**src/rtl/vec_issue_arbiter.sv**
```systemverilog
// ============================================================================
// Module   : vec_issue_arbiter
// Purpose  : Round-robin arbiter/sequencer sharing one vector unit among
//            reqs_p requesters; optional counters under VEC_ISSUE_ARB_PERF_EN.
// Revision : 1.0 - initial release
// ============================================================================
`default_nettype none

module vec_issue_arbiter #(
    parameter  int reqs_p = 2,
    parameter  int els_p  = 8,
    parameter  int vlen_p = 8,
    parameter  int vdw_p  = 8,
    localparam int c_VAW  = $clog2(els_p),
    localparam int c_DW   = vlen_p * vdw_p,
    localparam int c_IDW  = $clog2(reqs_p)
) (
    input  logic                      clk_i,
    input  logic                      reset_n_i,
    input  logic [reqs_p-1:0]         req_v_i,
    output logic [reqs_p-1:0]         req_ready_o,
    input  logic [reqs_p*4-1:0]       req_op_i,
    input  logic [reqs_p*c_VAW-1:0]   req_addr_a_i,
    input  logic [reqs_p*c_VAW-1:0]   req_addr_b_i,
    input  logic [reqs_p*c_VAW-1:0]   req_addr_c_i,
    input  logic [reqs_p*c_VAW-1:0]   req_addr_d_i,
    input  logic [reqs_p*vdw_p-1:0]   req_scalar_i,
    input  logic [reqs_p*c_DW-1:0]    req_wdata_i,
    output logic                      resp_v_o,
    output logic [c_IDW-1:0]          resp_id_o,
    output logic                      resp_err_o,
    output logic [c_DW-1:0]           resp_data_o,
    input  logic                      resp_yumi_i,
    output logic                      unit_v_o,
    input  logic                      unit_ready_i,
    output logic [3:0]                unit_op_o,
    output logic [c_VAW-1:0]          unit_addr_a_o,
    output logic [c_VAW-1:0]          unit_addr_b_o,
    output logic [c_VAW-1:0]          unit_addr_c_o,
    output logic [c_VAW-1:0]          unit_addr_d_o,
    output logic [vdw_p-1:0]          unit_scalar_o,
    output logic [c_DW-1:0]           unit_wdata_o,
    input  logic                      unit_v_i,
    input  logic [c_DW-1:0]           unit_data_i,
    output logic                      unit_yumi_o
`ifdef VEC_ISSUE_ARB_PERF_EN
    ,
    output logic [31:0]               perf_busy_o,
    output logic [reqs_p*32-1:0]      perf_grants_o
`endif
);

    localparam logic [1:0] S_IDLE  = 2'd0;
    localparam logic [1:0] S_ISSUE = 2'd1;
    localparam logic [1:0] S_WAIT  = 2'd2;
    localparam logic [1:0] S_RESP  = 2'd3;
    localparam logic [3:0] c_OP_READ = 4'b1000;

    logic [1:0]        r_state;
    logic [c_IDW-1:0]  r_rr_ptr;
    logic [c_IDW-1:0]  r_id;
    logic              r_err;
    logic [3:0]        r_op;
    logic [c_VAW-1:0]  r_addr_a, r_addr_b, r_addr_c, r_addr_d;
    logic [vdw_p-1:0]  r_scalar;
    logic [c_DW-1:0]   r_wdata;
    logic [c_DW-1:0]   r_resp_data;

    logic              w_gnt_v;
    logic [c_IDW-1:0]  w_gnt_id;
    logic              w_illegal;
    logic              w_grant;

    logic [3:0]        w_op_arr     [reqs_p];
    logic [c_VAW-1:0]  w_addr_a_arr [reqs_p];
    logic [c_VAW-1:0]  w_addr_b_arr [reqs_p];
    logic [c_VAW-1:0]  w_addr_c_arr [reqs_p];
    logic [c_VAW-1:0]  w_addr_d_arr [reqs_p];
    logic [vdw_p-1:0]  w_scalar_arr [reqs_p];
    logic [c_DW-1:0]   w_wdata_arr  [reqs_p];

    for (genvar k = 0; k < reqs_p; k++) begin : g_unpack
        assign w_op_arr[k]     = req_op_i[k*4 +: 4];
        assign w_addr_a_arr[k] = req_addr_a_i[k*c_VAW +: c_VAW];
        assign w_addr_b_arr[k] = req_addr_b_i[k*c_VAW +: c_VAW];
        assign w_addr_c_arr[k] = req_addr_c_i[k*c_VAW +: c_VAW];
        assign w_addr_d_arr[k] = req_addr_d_i[k*c_VAW +: c_VAW];
        assign w_scalar_arr[k] = req_scalar_i[k*vdw_p +: vdw_p];
        assign w_wdata_arr[k]  = req_wdata_i[k*c_DW +: c_DW];
    end

    // Lowest index above the pointer wins; otherwise wrap to the lowest at or below it.
    always_comb begin
        w_gnt_v  = 1'b0;
        w_gnt_id = '0;
        for (int k = reqs_p - 1; k >= 0; k--) begin
            if (req_v_i[k] && (c_IDW'(k) <= r_rr_ptr)) begin
                w_gnt_v  = 1'b1;
                w_gnt_id = c_IDW'(k);
            end
        end
        for (int k = reqs_p - 1; k >= 0; k--) begin
            if (req_v_i[k] && (c_IDW'(k) > r_rr_ptr)) begin
                w_gnt_v  = 1'b1;
                w_gnt_id = c_IDW'(k);
            end
        end
    end

    assign w_illegal = (w_op_arr[w_gnt_id] == 4'b0111) || (w_op_arr[w_gnt_id] >= 4'b1010);
    assign w_grant   = (r_state == S_IDLE) && w_gnt_v;

    always_ff @(posedge clk_i or negedge reset_n_i) begin
        if (!reset_n_i) begin
            r_state     <= S_IDLE;
            r_rr_ptr    <= c_IDW'(reqs_p - 1);
            r_id        <= '0;
            r_err       <= 1'b0;
            r_op        <= '0;
            r_addr_a    <= '0;
            r_addr_b    <= '0;
            r_addr_c    <= '0;
            r_addr_d    <= '0;
            r_scalar    <= '0;
            r_wdata     <= '0;
            r_resp_data <= '0;
        end else begin
            case (r_state)
                S_IDLE: begin
                    if (w_gnt_v) begin
                        r_rr_ptr    <= w_gnt_id;
                        r_id        <= w_gnt_id;
                        r_err       <= w_illegal;
                        r_op        <= w_op_arr[w_gnt_id];
                        r_addr_a    <= w_addr_a_arr[w_gnt_id];
                        r_addr_b    <= w_addr_b_arr[w_gnt_id];
                        r_addr_c    <= w_addr_c_arr[w_gnt_id];
                        r_addr_d    <= w_addr_d_arr[w_gnt_id];
                        r_scalar    <= w_scalar_arr[w_gnt_id];
                        r_wdata     <= w_wdata_arr[w_gnt_id];
                        r_resp_data <= '0;
                        r_state     <= w_illegal ? S_RESP : S_ISSUE;
                    end
                end
                S_ISSUE: begin
                    if (unit_ready_i) begin
                        r_state <= S_WAIT;
                    end
                end
                S_WAIT: begin
                    if (unit_v_i) begin
                        r_resp_data <= (r_op == c_OP_READ) ? unit_data_i : '0;
                        r_state     <= S_RESP;
                    end
                end
                S_RESP: begin
                    if (resp_yumi_i) begin
                        r_state <= S_IDLE;
                    end
                end
                default: r_state <= S_IDLE;
            endcase
        end
    end

    // Ready is gated by reset so every output reads zero while reset is held.
    assign req_ready_o   = (reset_n_i && w_grant) ? ({{(reqs_p-1){1'b0}}, 1'b1} << w_gnt_id) : '0;
    assign unit_v_o      = (r_state == S_ISSUE);
    assign unit_yumi_o   = (r_state == S_WAIT) && unit_v_i;
    assign resp_v_o      = (r_state == S_RESP);
    assign resp_id_o     = r_id;
    assign resp_err_o    = r_err;
    assign resp_data_o   = r_resp_data;
    assign unit_op_o     = r_op;
    assign unit_addr_a_o = r_addr_a;
    assign unit_addr_b_o = r_addr_b;
    assign unit_addr_c_o = r_addr_c;
    assign unit_addr_d_o = r_addr_d;
    assign unit_scalar_o = r_scalar;
    assign unit_wdata_o  = r_wdata;

`ifdef VEC_ISSUE_ARB_PERF_EN
    logic [31:0] r_perf_busy;

    always_ff @(posedge clk_i or negedge reset_n_i) begin
        if (!reset_n_i) begin
            r_perf_busy <= '0;
        end else if ((r_state != S_IDLE) && (r_perf_busy != '1)) begin
            r_perf_busy <= r_perf_busy + 32'd1;
        end
    end
    assign perf_busy_o = r_perf_busy;

    for (genvar k = 0; k < reqs_p; k++) begin : g_perf_grant
        logic [31:0] r_grant_cnt;
        always_ff @(posedge clk_i or negedge reset_n_i) begin
            if (!reset_n_i) begin
                r_grant_cnt <= '0;
            end else if (w_grant && (w_gnt_id == c_IDW'(k)) && (r_grant_cnt != '1)) begin
                r_grant_cnt <= r_grant_cnt + 32'd1;
            end
        end
        assign perf_grants_o[k*32 +: 32] = r_grant_cnt;
    end
`endif

endmodule

`default_nettype wire

```
**config.mk**
```make
export PLATFORM = asap7
export DESIGN_NAME = vec_issue_arbiter
export DESIGN_NICKNAME = d
export VERILOG_FILES = /design/src/rtl/vec_issue_arbiter.sv
export SDC_FILE = /design/constraint.sdc
export NUM_CORES = 1
export LEC_CHECK = 0
export BUFFER_PORTS_ARGS = -buffer_cell BUFx4_ASAP7_75t_R
export CAP_MARGIN = 20
export CELL_PAD_IN_SITES_DETAIL_PLACEMENT = 1
export CELL_PAD_IN_SITES_GLOBAL_PLACEMENT = 1
export CORE_ASPECT_RATIO = 0.9
export CORE_MARGIN = 1.5
export CORE_UTILIZATION = 38
export CORNER = TC
export CTS_BUF_LIST = BUFx4_ASAP7_75t_R
export CTS_CLUSTER_SIZE = 28
export DETAILED_ROUTE_END_ITERATION = 6
export PLACE_DENSITY = 0.94
export RECOVER_POWER = 100
export SKIP_LAST_GASP = 1
export SYNTH_ARGS = -nofsm -noshare
export SYNTH_HDL_FRONTEND = slang
export SYNTH_SLANG_ARGS = --single-unit
```
**constraint.sdc**
```tcl
# times in ps, capacitances in fF
create_clock -name clk_i -period 313 [get_ports clk_i]
set_input_delay 62.6 -clock clk_i [delete_from_list [all_inputs] [get_ports clk_i]]
set_output_delay 62.6 -clock clk_i [all_outputs]
set_load 2 [all_outputs]
```
==> results of run 1 <==
[power groups by stage]
stage	Sequential (W)	Combinational [W]	Clock (W)
finish	0.000859	0.00147	0.000345
global route	0.000868	0.00154	0.000367
CTS	0.000860	0.00147	0.000350
detailed placement	0.000883	0.00143	0
global placement	0.000877	0.00142	0
floorplan	0.000867	0.000927	0
[per-layer routing]
metal | up-vias | global-route usage, %
M7 | - | 0
M6 | 0 | 0
M5 | 0 | 4.930
M4 | 237 | 8.028
M3 | 807 | 19.21
M2 | 5608 | 21.46
M1 | 3768 | -
[sequential cells by signal (all words and copies together) (netlist names)]
name           flops
resp_data_o       64
unit_wdata_o      64
unit_scalar_o      8
unit_op_o          4
unit_addr_a_o      3
unit_addr_b_o      3
unit_addr_c_o      3
unit_addr_d_o      3
r_state            2
r_rr_ptr           1
resp_err_o         1
resp_id_o          1
[through the flow]
stage               util [%]  total power [W]  setup WS [ps]  instances
floorplan                  -         0.001795          48.82       1051
global placement       53.90         0.002297          26.50       1539
detailed placement     53.90         0.002316          19.79       1539
CTS                    55.32         0.002684         -4.748       1580
global route           55.32         0.002774         -6.509       1586
finish                 55.32         0.002679          4.563       1586
[path summary, 6_finish.rpt]
check                                             from                     endpoint
min in group clk_i                     unit_data_i[63]  resp_data_o[63]$_DFFE_PN0P_
worst max-delay path            r_state[0]$_DFFE_PN0P_  resp_data_o[36]$_DFFE_PN0P_
max in group asynchronous                    reset_n_i  unit_wdata_o[7]$_DFFE_PN0P_
worst max register to register  r_state[0]$_DFFE_PN0P_  resp_data_o[36]$_DFFE_PN0P_
worst min-delay path                         reset_n_i  resp_data_o[25]$_DFFE_PN0P_
worst min register to register   resp_id_o$_DFFE_PN0P_        resp_id_o$_DFFE_PN0P_
[worst register-to-register path, stage by stage, from the launching register on]
cell and delay, ps:
DFFASRHQNx1 65, BUFx3 30, BUFx3 21, AND4x1 30, AND3x1 34, BUFx10 33
AND3x1 62, AO21x2 17
[logic make-up after synthesis]
| kind of cell | count (synthesis) | synth area share, % |
|---|---|---|
| other cells | 1 | 0.03635 |
| compound gates | 172 | 14.63 |
| buf+inv | 217 | 10.51 |
| flops | 157 | 49.47 |
| simple gates | 348 | 25.36 |
[what timing repair did]
action | 4_1_cts | 5_1_grt
endpoints found under the setup margin | 3 | 3
pin swaps | 5 | 4
gates cloned | 2 | 0
hold endpoints to repair | 14 | 0
hold buffers | 1 | 0
setup buffers | 9 | 7
gates resized for setup | 5 | 2
[layout by cell type (no fill, tap or decap), types with 2 or more instances in the layout]
cell type	n
BUFx4	422
AND2x2	176
DFFASRHQNx1	157
TIEHIx1	157
INVx1	154
OA21x2	92
OR3x1	88
AND3x1	68
AO21x2	60
BUFx3	22
AO21x1	9
NAND2x1	8
BUFx6f	8
OA211x2	5
NOR2x1	4
INVx2	4
OAI21x1	4
INVx3	4
INVx4	3
INVx5	3
BUFx2	3
BUFx16f	2
BUFx4f	2
[area by class of cell]
type                       count  area (um^2)
clock inverter                11       0.8894
timing repair buffer         441        45.52
tie                          157        6.867
inverter                     157        6.940
fill                        2313        140.2
clock buffer                  19        1.939
tap                          124        3.616
multi-input combinational    520        48.23
sequential                   157        59.52
==> results_dict.tcl, run 1 <==
set metrics [dict create \
    crit_required_ps 372 \
    cts_tree "built" \
    post-dp-hpwl_mm 3.000 \
    regToRegSetupSlack_ps 5 \
    clockPowerShare_pct 12.9 \
    drv_cap 1 \
    fin_crit_sh_pct 98.54 \
    wl_m2_mm 1.285 \
    viasPerCell 6.570 \
    fin_crit_ps 308.4 \
    vias 10420 \
    whs_ps 15.78 \
    status "finished, violations left" \
    grt_remaining_overflow 0 \
    ys_top_cells_by_area "DFFASRHQNx1 49%, AND2x2 13%, OA21x2 7.8%, OR3x1 6.4%, INVx1 5.6%" \
    placementRows 62 \
    worstPathArrival_ps 367 \
    max_freq_mhz 3242 \
    cp.depth 7 \
    switchingPower_w 0.0009689 \
    crit_chain "BUFx3 > BUFx3 > AND4x1 > AND3x1 > BUFx10 > AND3x1 > AO21x2" \
    powerDensity_nw_per_um2 15440 \
    stdcell_area_um2 173.5 \
    avgSynthCellArea_um2 0.1344 \
    firstDrtPassIters 4 \
    start_util_pct 38.36 \
    wl_m3_mm 1.637 \
    root_buffer "BUFx4" \
    drt_wl_total_mm 3.902 \
    power.share.combinational_pct 55.1 \
    crit_slowest_cell "DFFASRHQNx1" \
    syn_inst 895 \
    drt-initial-drc-count 207 \
    crit_type "reg2reg" \
    pin_count 406 \
    setup_violations 0 \
    first_global_vias 10030 \
    area_growth_pct 44.22 \
    ys_warn_count 1 \
    violations "max-capacitance violations, max-slew violations" \
    cts_buffer_depth 2 \
    async_flop_share_pct 100.0 \
    setup_tns_ps 0 \
    synth-seq-cells 157 \
    antenna_left 0 \
    place_congestion 0.5690 \
    clkLatencyLatePin_ps 76 \
    netlist_area_um2 120.3 \
    hold_viol 0 \
    die_w_um 21.76 \
    worst-path-buf-inv 3 \
    start_kind "flip-flop" \
    grt_start_max_net_pins 127 \
    maxSlewViolCount 127 \
    final_nets 1698 \
    synth_top_area_share_pct 49.47 \
    ir_drop_uv 5761 \
    worst_setup_path_end_kind "flip-flop" \
    coreArea_um2 313.7 \
    synth-main-ff-cell "DFFASRHQNx1" \
    dieArea_um2 432.5 \
    p_leak_nw 150.5 \
    netSwitchingFraction_pct 36.17 \
    yosysMostFrequentCell "AND2x2" \
    cp_max_fo 54 \
    cpPeakStageDelay_ps 65 \
    synth.top_cells.by_count "176 x AND2x2, 157 x DFFASRHQNx1, 155 x INVx1, 92 x OA21x2, 88 x OR3x1" \
    max_slew_margin_pct -22.97 \
    clkSinkCount 157 \
    cts_made_buffers 17 \
    finalClockSkew_ps 4.595 \
    placed_area_um2 169.1 \
    r2r.worst_path.cells 7 \
    remaining_drc_errors 0 \
    die_h_um 19.88 \
    p_seq_share_pct 32.1 \
    min_path_type "in2async" \
    ys_seq_area_share_pct 49.47 \
    tightest_slew_ps 393.5 \
    cts-htree-levels 4 \
    rsz0062_at_grt "yes" \
    wl_per_cell_um 2.460 \
    drive_gt1_share_pct 55.40 \
    track_usage_pct 10.77 \
    ys_types 23 \
    dr.max_layer_used "M5" \
    p_int_w 0.001710 \
    antenna_cells 0 \
    cp_top_family "simple AND/OR/NAND/NOR gates" \
    wl_m4_um 657 \
    grt_pass1_wl_mm 5.817 \
    synth_top_cell_by_area "DFFASRHQNx1" \
    clk_pin_slew_ps 28 \
    io_buffers 405 \
]
Note: power is estimated with default switching activity, not from simulation.
==> run 2, diff against run 1 <==
--- a/config.mk
+++ b/config.mk
@@ -5,18 +5,19 @@
 export SDC_FILE = /design/constraint.sdc
 export NUM_CORES = 1
 export LEC_CHECK = 0
+export ABC_AREA = 1
 export BUFFER_PORTS_ARGS = -buffer_cell BUFx4_ASAP7_75t_R
 export CAP_MARGIN = 20
 export CELL_PAD_IN_SITES_DETAIL_PLACEMENT = 1
 export CELL_PAD_IN_SITES_GLOBAL_PLACEMENT = 1
 export CORE_ASPECT_RATIO = 0.9
 export CORE_MARGIN = 1.5
-export CORE_UTILIZATION = 38
+export CORE_UTILIZATION = 30
 export CORNER = TC
 export CTS_BUF_LIST = BUFx4_ASAP7_75t_R
 export CTS_CLUSTER_SIZE = 28
 export DETAILED_ROUTE_END_ITERATION = 6
-export PLACE_DENSITY = 0.94
+export PLACE_DENSITY = 0.8
 export RECOVER_POWER = 100
 export SKIP_LAST_GASP = 1
 export SYNTH_ARGS = -nofsm -noshare
==> run 2 against run 1 <==
The run ends with max-slew violations, negative setup slack unresolved; clock power up 3%; combinational power rose by 7%; clock skew grew 1.2 ps; sequential cell count unchanged; sequential share of layout area rose by 0.76 points; final cell count fell by 4.0%; sequential power up 2.8%; worst setup slack lost 15 ps; non-clock buffer count shrank 3; critical endpoint is now resp_data_o[3]$_DFFE_PN0P_; largest power group unchanged.
==> results_dict.tcl, run 2 <==
set metrics [dict create \
    firstDrtPassIters 4 \
    setup_violations 32 \
    drv_cap 0 \
    grt_start_max_net_pins 88 \
    async_flop_share_pct 100.0 \
    synth_top_cell_by_area "DFFASRHQNx1" \
    worst_setup_path_end_kind "flip-flop" \
    hold_viol 0 \
    avgSynthCellArea_um2 0.1408 \
    cp_top_family "buffers and inverters" \
    clk_pin_slew_ps 27 \
    io_buffers 405 \
    syn_inst 818 \
    remaining_drc_errors 0 \
    clkLatencyLatePin_ps 79 \
    cp.depth 11 \
    tightest_slew_ps 404.3 \
    first_global_vias 9680 \
    grt_remaining_overflow 0 \
    grt_util_m4_pct 8.622 \
    regToRegSetupSlack_ps -10 \
    worst-path-buf-inv 6 \
    worst_r2r_startpoint "r_state[0]$_DFFE_PN0P_" \
    ys_top_cells_by_area "DFFASRHQNx1 52%, OA22x2 11%, AO21x1 7.9%, AND2x2 6.6%, INVx1 6.4%" \
    dp.cells 1481 \
    place_congestion 0.5551 \
    cts_tree "built" \
    final_cell_mix "422 x BUFx4, 170 x INVx1, 157 x DFFASRHQNx1, 157 x TIEHIx1, 104 x AO21x1" \
    grt_pass1_wl_mm 5.697 \
    synth-main-ff-cell "DFFASRHQNx1" \
    min_path_type "in2reg" \
    area_growth_pct 47.45 \
    crit_top_cell "INVx1" \
    cp_max_fo 51 \
    ys_warn_count 1 \
    antenna_left 0 \
    start_util_pct 30.40 \
    crit_chain "BUFx3 > INVx2 > NOR2x1 > NAND2x1 > INVx1 > BUFx2 > NOR2x2 > INVx1 > BUFx10 > AND3x1 > AO21x1" \
    cts-htree-levels 4 \
    ir_drop_uv 5354 \
    dieArea_um2 510.5 \
    status "finished, violations left" \
    startpoint "r_state[0]$_DFFE_PN0P_" \
    placed_area_um2 165.8 \
    final_nets 1620 \
    finalClockSkew_ps 5.812 \
    hold_buffers 0 \
    cts_buffer_depth 2 \
    stdcell_area_um2 169.8 \
    cts_made_buffers 17 \
    p_leak_nw 140.7 \
    placementRows 68 \
    maxSlewViolCount 159 \
    fin_ws_ps -10.39 \
    fin_crit_ps 323.4 \
    drt_wl_total_mm 3.876 \
    worstPathArrival_ps 383 \
    wl_per_cell_um 2.547 \
    max_slew_margin_pct -26.34 \
    cpPeakStageDelay_ps 67 \
    die_h_um 21.59 \
    violations "max-slew violations, negative setup slack" \
    fin_crit_sh_pct 103.3 \
    synth_top_area_share_pct 51.69 \
    track_usage_pct 9.123 \
    drt-initial-drc-count 213 \
    fillers 2495 \
    pin_count 406 \
    synth.top_cells.by_count "169 x INVx1, 157 x DFFASRHQNx1, 104 x AO21x1, 87 x AND2x2, 84 x OA22x2" \
    powerDensity_nw_per_um2 16530 \
    die_w_um 23.65 \
    crit_slowest_cell "DFFASRHQNx1" \
    drive_gt1_share_pct 50.14 \
    final_common_cell "BUFx4" \
    rsz0062_at_grt "yes" \
    start_kind "flip-flop" \
    coreArea_um2 378.7 \
    antenna_cells 0 \
    ys_types 21 \
    synth-seq-cells 157 \
    viasPerCell 6.388 \
    post-dp-hpwl_mm 3.002 \
    clkSinkCount 157 \
    yosysMostFrequentCell "INVx1" \
    root_buffer "BUFx4" \
    reg2reg_to "resp_data_o[3]$_DFFE_PN0P_" \
    crit_required_ps 373 \
    layout.cells.non_filler 1522 \
    m2_usage_pct 17.80 \
    vias 9722 \
    r2r.worst_path.cells 11 \
    crit_type "reg2reg" \
    ys_seq_area_share_pct 51.69 \
    netlist_area_um2 115.1 \
    crit_end "resp_data_o[3]$_DFFE_PN0P_" \
    final_util_pct 44.83 \
    use_m3_pct 15.34 \
    grt_busiest_layer "M2" \
    max_freq_mhz 3092 \
]
## run 2: per-layer routing
layer	share of wire, %	wire length (um)	vias up
M1	-	-	3591
M2	32	1253	5132
M3	40	1541	783
M4	21	805	212
M5	7.1	275	4
M6	0	0	0
M7	0	0	-
## run 2: metrics by stage
| step | TNS (ps) | total power [W] | hold WS, ps | setup WS (ps) |
|---|---|---|---|---|
| 2_1_floorplan | 0 | 0.001870 | 35.93 | 29.18 |
| 3_3_place_gp | 0 | 0.002451 | 69.63 | 22.62 |
| 3_5_place_dp | 0 | 0.002464 | 69.86 | 20.90 |
| 4_1_cts | -30.16 | 0.002840 | 14.72 | -14.10 |
| 5_1_grt | -832.5 | 0.002923 | 12.69 | -24.41 |
| 6_report | -172.7 | 0.002806 | 20.40 | -10.39 |
## run 2: what timing repair did
action / in CTS / in global routing
setup endpoints to repair: 3 / 12
setup buffers: 8 / 1
pin swaps: 5 / 3
endpoints found under the hold margin: 0 / 0
resized for setup: 9 / 5
## run 2: final cells by class
class | count | area (um^2) | share of cell area [%]
clock buffer | 21 | 2.143 | 1.262
clock inverter | 11 | 1.035 | 0.6098
inverter | 172 | 7.552 | 4.449
multi-input combinational | 430 | 43.71 | 25.75
sequential | 157 | 59.52 | 35.06
tap | 136 | 3.966 | 2.336
tie | 157 | 6.867 | 4.045
timing repair buffer | 438 | 44.98 | 26.49
## run 2: cell families (layout without fill, tap and decap cells)
family | Yosys count | in the layout | share of synthesized area (%)
other | 1 | 157 | 0.03799
buffers and inverters | 230 | 642 | 10.36
and+or+nand+nor | 183 | 183 | 13.98
AOI/OAI and AO/OA | 247 | 247 | 23.93
DFF | 157 | 157 | 51.69
## run 2: worst min path at each step
stage | cells past startpoint | startpoint | slack, ps | end
4_1_cts | 3 | unit_data_i[1] | 15 | resp_data_o[1]$_DFFE_PN0P_
6_report | 3 | unit_data_i[1] | 20 | resp_data_o[1]$_DFFE_PN0P_
3_3_place_gp | 2 | resp_data_o[61]$_DFFE_PN0P_ | 70 | resp_data_o[61]$_DFFE_PN0P_
2_1_floorplan | 0 | reset_n_i | 36 | r_rr_ptr$_DFFE_PN1P_
5_1_grt | 3 | unit_data_i[7] | 13 | resp_data_o[7]$_DFFE_PN0P_
3_5_place_dp | 2 | resp_data_o[0]$_DFFE_PN0P_ | 70 | resp_data_o[0]$_DFFE_PN0P_
## run 2: tightest hold or removal path: cells and delay by family
kind / cells / cell delay [ps]
buf+inv: 1 / 22
compound gates: 1 / 17
simple gates: 1 / 16
## run 2: power by group
part	internal [W]	switching (W)	total [W]
clock	0.000133	0.000222	0.000355
combinational	0.000828	0.000740	0.00157
sequential	0.000821	0.0000615	0.000883
==> run 3, diff against run 2 <==
--- a/config.mk
+++ b/config.mk
@@ -19,7 +19,6 @@
 export DETAILED_ROUTE_END_ITERATION = 6
 export PLACE_DENSITY = 0.8
 export RECOVER_POWER = 100
-export SKIP_LAST_GASP = 1
 export SYNTH_ARGS = -nofsm -noshare
 export SYNTH_HDL_FRONTEND = slang
 export SYNTH_SLANG_ARGS = --single-unit
==> run 3 against run 2 <==
The run still ends with max-slew violations, negative setup slack unresolved; critical endpoint is now req_ready_o[1]; clock-buffer cell count did not move; sequential power barely moved; core utilization did not move; clock power barely moved; sequential share of layout area did not move; global-route usage did not move; first-iteration DRC count rose by 4.7%; critical path depth fell by 6; worst setup slack improved by 3.5 ps; combinational power barely moved; largest power group unchanged.
==> results_dict.tcl, run 3 (synthesis results as in run 2) <==
set metrics [dict create \
    placementRows 68 \
    drive_gt1_share_pct 50.14 \
    vias 9757 \
    dp.cells 1481 \
    hold_buffers 0 \
    area_growth_pct 47.45 \
    drt-initial-drc-count 223 \
    fin_crit_sh_pct 102.2 \
    p_leak_nw 140.7 \
    status "finished, violations left" \
    multi_input_area_um2 43.71 \
    cp_max_fo 4 \
    clkLatencyLatePin_ps 80 \
    violations "max-slew violations, negative setup slack" \
    hold_viol 0 \
    die_h_um 21.59 \
    first_global_vias 9680 \
    crit_type "reg2out" \
    root_buffer "BUFx4" \
    antenna_left 0 \
    io_buffers 405 \
    antenna_cells 0 \
    min_path_type "in2reg" \
    wl_per_cell_um 2.548 \
    ir_drop_uv 5356 \
    start_util_pct 30.40 \
    die_w_um 23.65 \
    grt_start_max_net_pins 88 \
    drt_wl_total_mm 3.878 \
    worst_setup_path_end_kind "output pin" \
    max_freq_mhz 3126 \
    placed_area_um2 165.8 \
    final_util_pct 44.83 \
    layout.cells.non_filler 1522 \
    powerDensity_nw_per_um2 16530 \
    post-dp-hpwl_mm 3.002 \
    dieArea_um2 510.5 \
    final_common_cell "BUFx4" \
    whs_ps 20.34 \
    drv_cap 0 \
    crit_required_ps 250 \
    firstDrtPassIters 4 \
    start_kind "flip-flop" \
    final_cell_mix "422 x BUFx4, 170 x INVx1, 157 x DFFASRHQNx1, 157 x TIEHIx1, 104 x AO21x1" \
    coreArea_um2 378.7 \
    regArea_um2 59.52 \
    remaining_drc_errors 0 \
    crit_chain "NAND2x1 > AOI21x1 > BUFx3 > AND3x1 > BUFx6f" \
    max_slew_margin_pct -26.06 \
    fillers 2495 \
    cpPeakStageDelay_ps 67 \
    setup_violations 29 \
    maxSlewViolCount 159 \
    fin_ws_ps -6.853 \
    fin_crit_ps 319.9 \
    clk_pin_slew_ps 27 \
    finalClockSkew_ps 5.845 \
    cts_buffer_depth 2 \
    cts_made_buffers 17 \
    cts-htree-levels 4 \
    viasPerCell 6.411 \
    cts_tree "built" \
    regToRegSetupSlack_ps -6 \
    track_usage_pct 9.123 \
    rsz0062_at_grt "yes" \
    final_nets 1620 \
    tightest_slew_ps 403.4 \
    pin_count 406 \
    grt_remaining_overflow 0 \
    stdcell_area_um2 169.8 \
    crit_slowest_cell "DFFASRHQNx1" \
    grt_pass1_wl_mm 5.697 \
    worstPathArrival_ps 257 \
    place_congestion 0.5551 \
    clkSinkCount 157 \
]
-- run 3: cell counts in the layout (fill, tap and decap cells not counted) --
No cell type changed its count.
-- run 3: cell type report --
type | count | share of cell area, %
clock buffer | 21 | 1.262
clock inverter | 11 | 0.6098
inverter | 172 | 4.449
multi-input combinational | 430 | 25.75
sequential | 157 | 35.06
tap | 136 | 2.336
tie | 157 | 4.045
timing repair buffer | 438 | 26.49
-- run 3: metal layers --
| layer | vias to the layer above | global-route usage, % | routed length, um |
|---|---|---|---|
| M1 | 3591 | - | - |
| M2 | 5162 | 17.80 | 1254 |
| M3 | 788 | 15.34 | 1542 |
| M4 | 212 | 8.622 | 806 |
| M5 | 4 | 3.945 | 275 |
| M6 | 0 | 0 | 0 |
| M7 | - | 0 | 0 |
-- run 3: worst max-delay path, delay by kind of cell, from the launching register on --
| family | cells | cell delay [ps] |
|---|---|---|
| AO/OA/AOI/OAI | 1 | 19 |
| flip-flops | 1 | 67 |
| buffers and inverters | 2 | 43 |
| AND/OR/NAND/NOR | 2 | 46 |
-- run 3: what timing repair did --
action / 4_1_cts / 5_1_grt
pin swaps: 5 / 4
setup buffers: 8 / 1
endpoints found under the setup margin: 3 / 12
gates resized for setup: 9 / 5
-- run 3: per-stage QoR --
| stage | setup WS [ps] | setup TNS, ps | total power, W |
|---|---|---|---|
| after floorplan | 29.18 | 0 | 0.001870 |
| after global placement | 22.62 | 0 | 0.002451 |
| after detailed placement | 20.90 | 0 | 0.002464 |
| after CTS | -14.10 | -30.16 | 0.002840 |
| after global routing | -24.41 | -829.2 | 0.002923 |
| final | -6.853 | -111.5 | 0.002806 |
-- run 3: path summary, 6_finish.rpt --
| path | startpoint | to | cells after the start |
|---|---|---|---|
| setup / recovery | r_state[0]$_DFFE_PN0P_ | req_ready_o[1] | 5 |
| hold / removal | unit_data_i[1] | resp_data_o[1]$_DFFE_PN0P_ | 3 |
| min in group asynchronous | reset_n_i | resp_data_o[31]$_DFFE_PN0P_ | 2 |
| setup reg to reg | r_state[0]$_DFFE_PN0P_ | resp_data_o[3]$_DFFE_PN0P_ | 11 |
| hold reg to reg | resp_data_o[0]$_DFFE_PN0P_ | resp_data_o[0]$_DFFE_PN0P_ | 2 |
| max in group asynchronous | reset_n_i | r_rr_ptr$_DFFE_PN1P_ | 2 |
-- run 3: report_power, final --
part / internal [W] / switching, W / leakage, nW
combinational: 0.000828 / 0.000741 / 111
clock: 0.000133 / 0.000222 / 3.39
sequential: 0.000821 / 0.0000615 / 26.3
total: 0.00178 / 0.00102 / 141
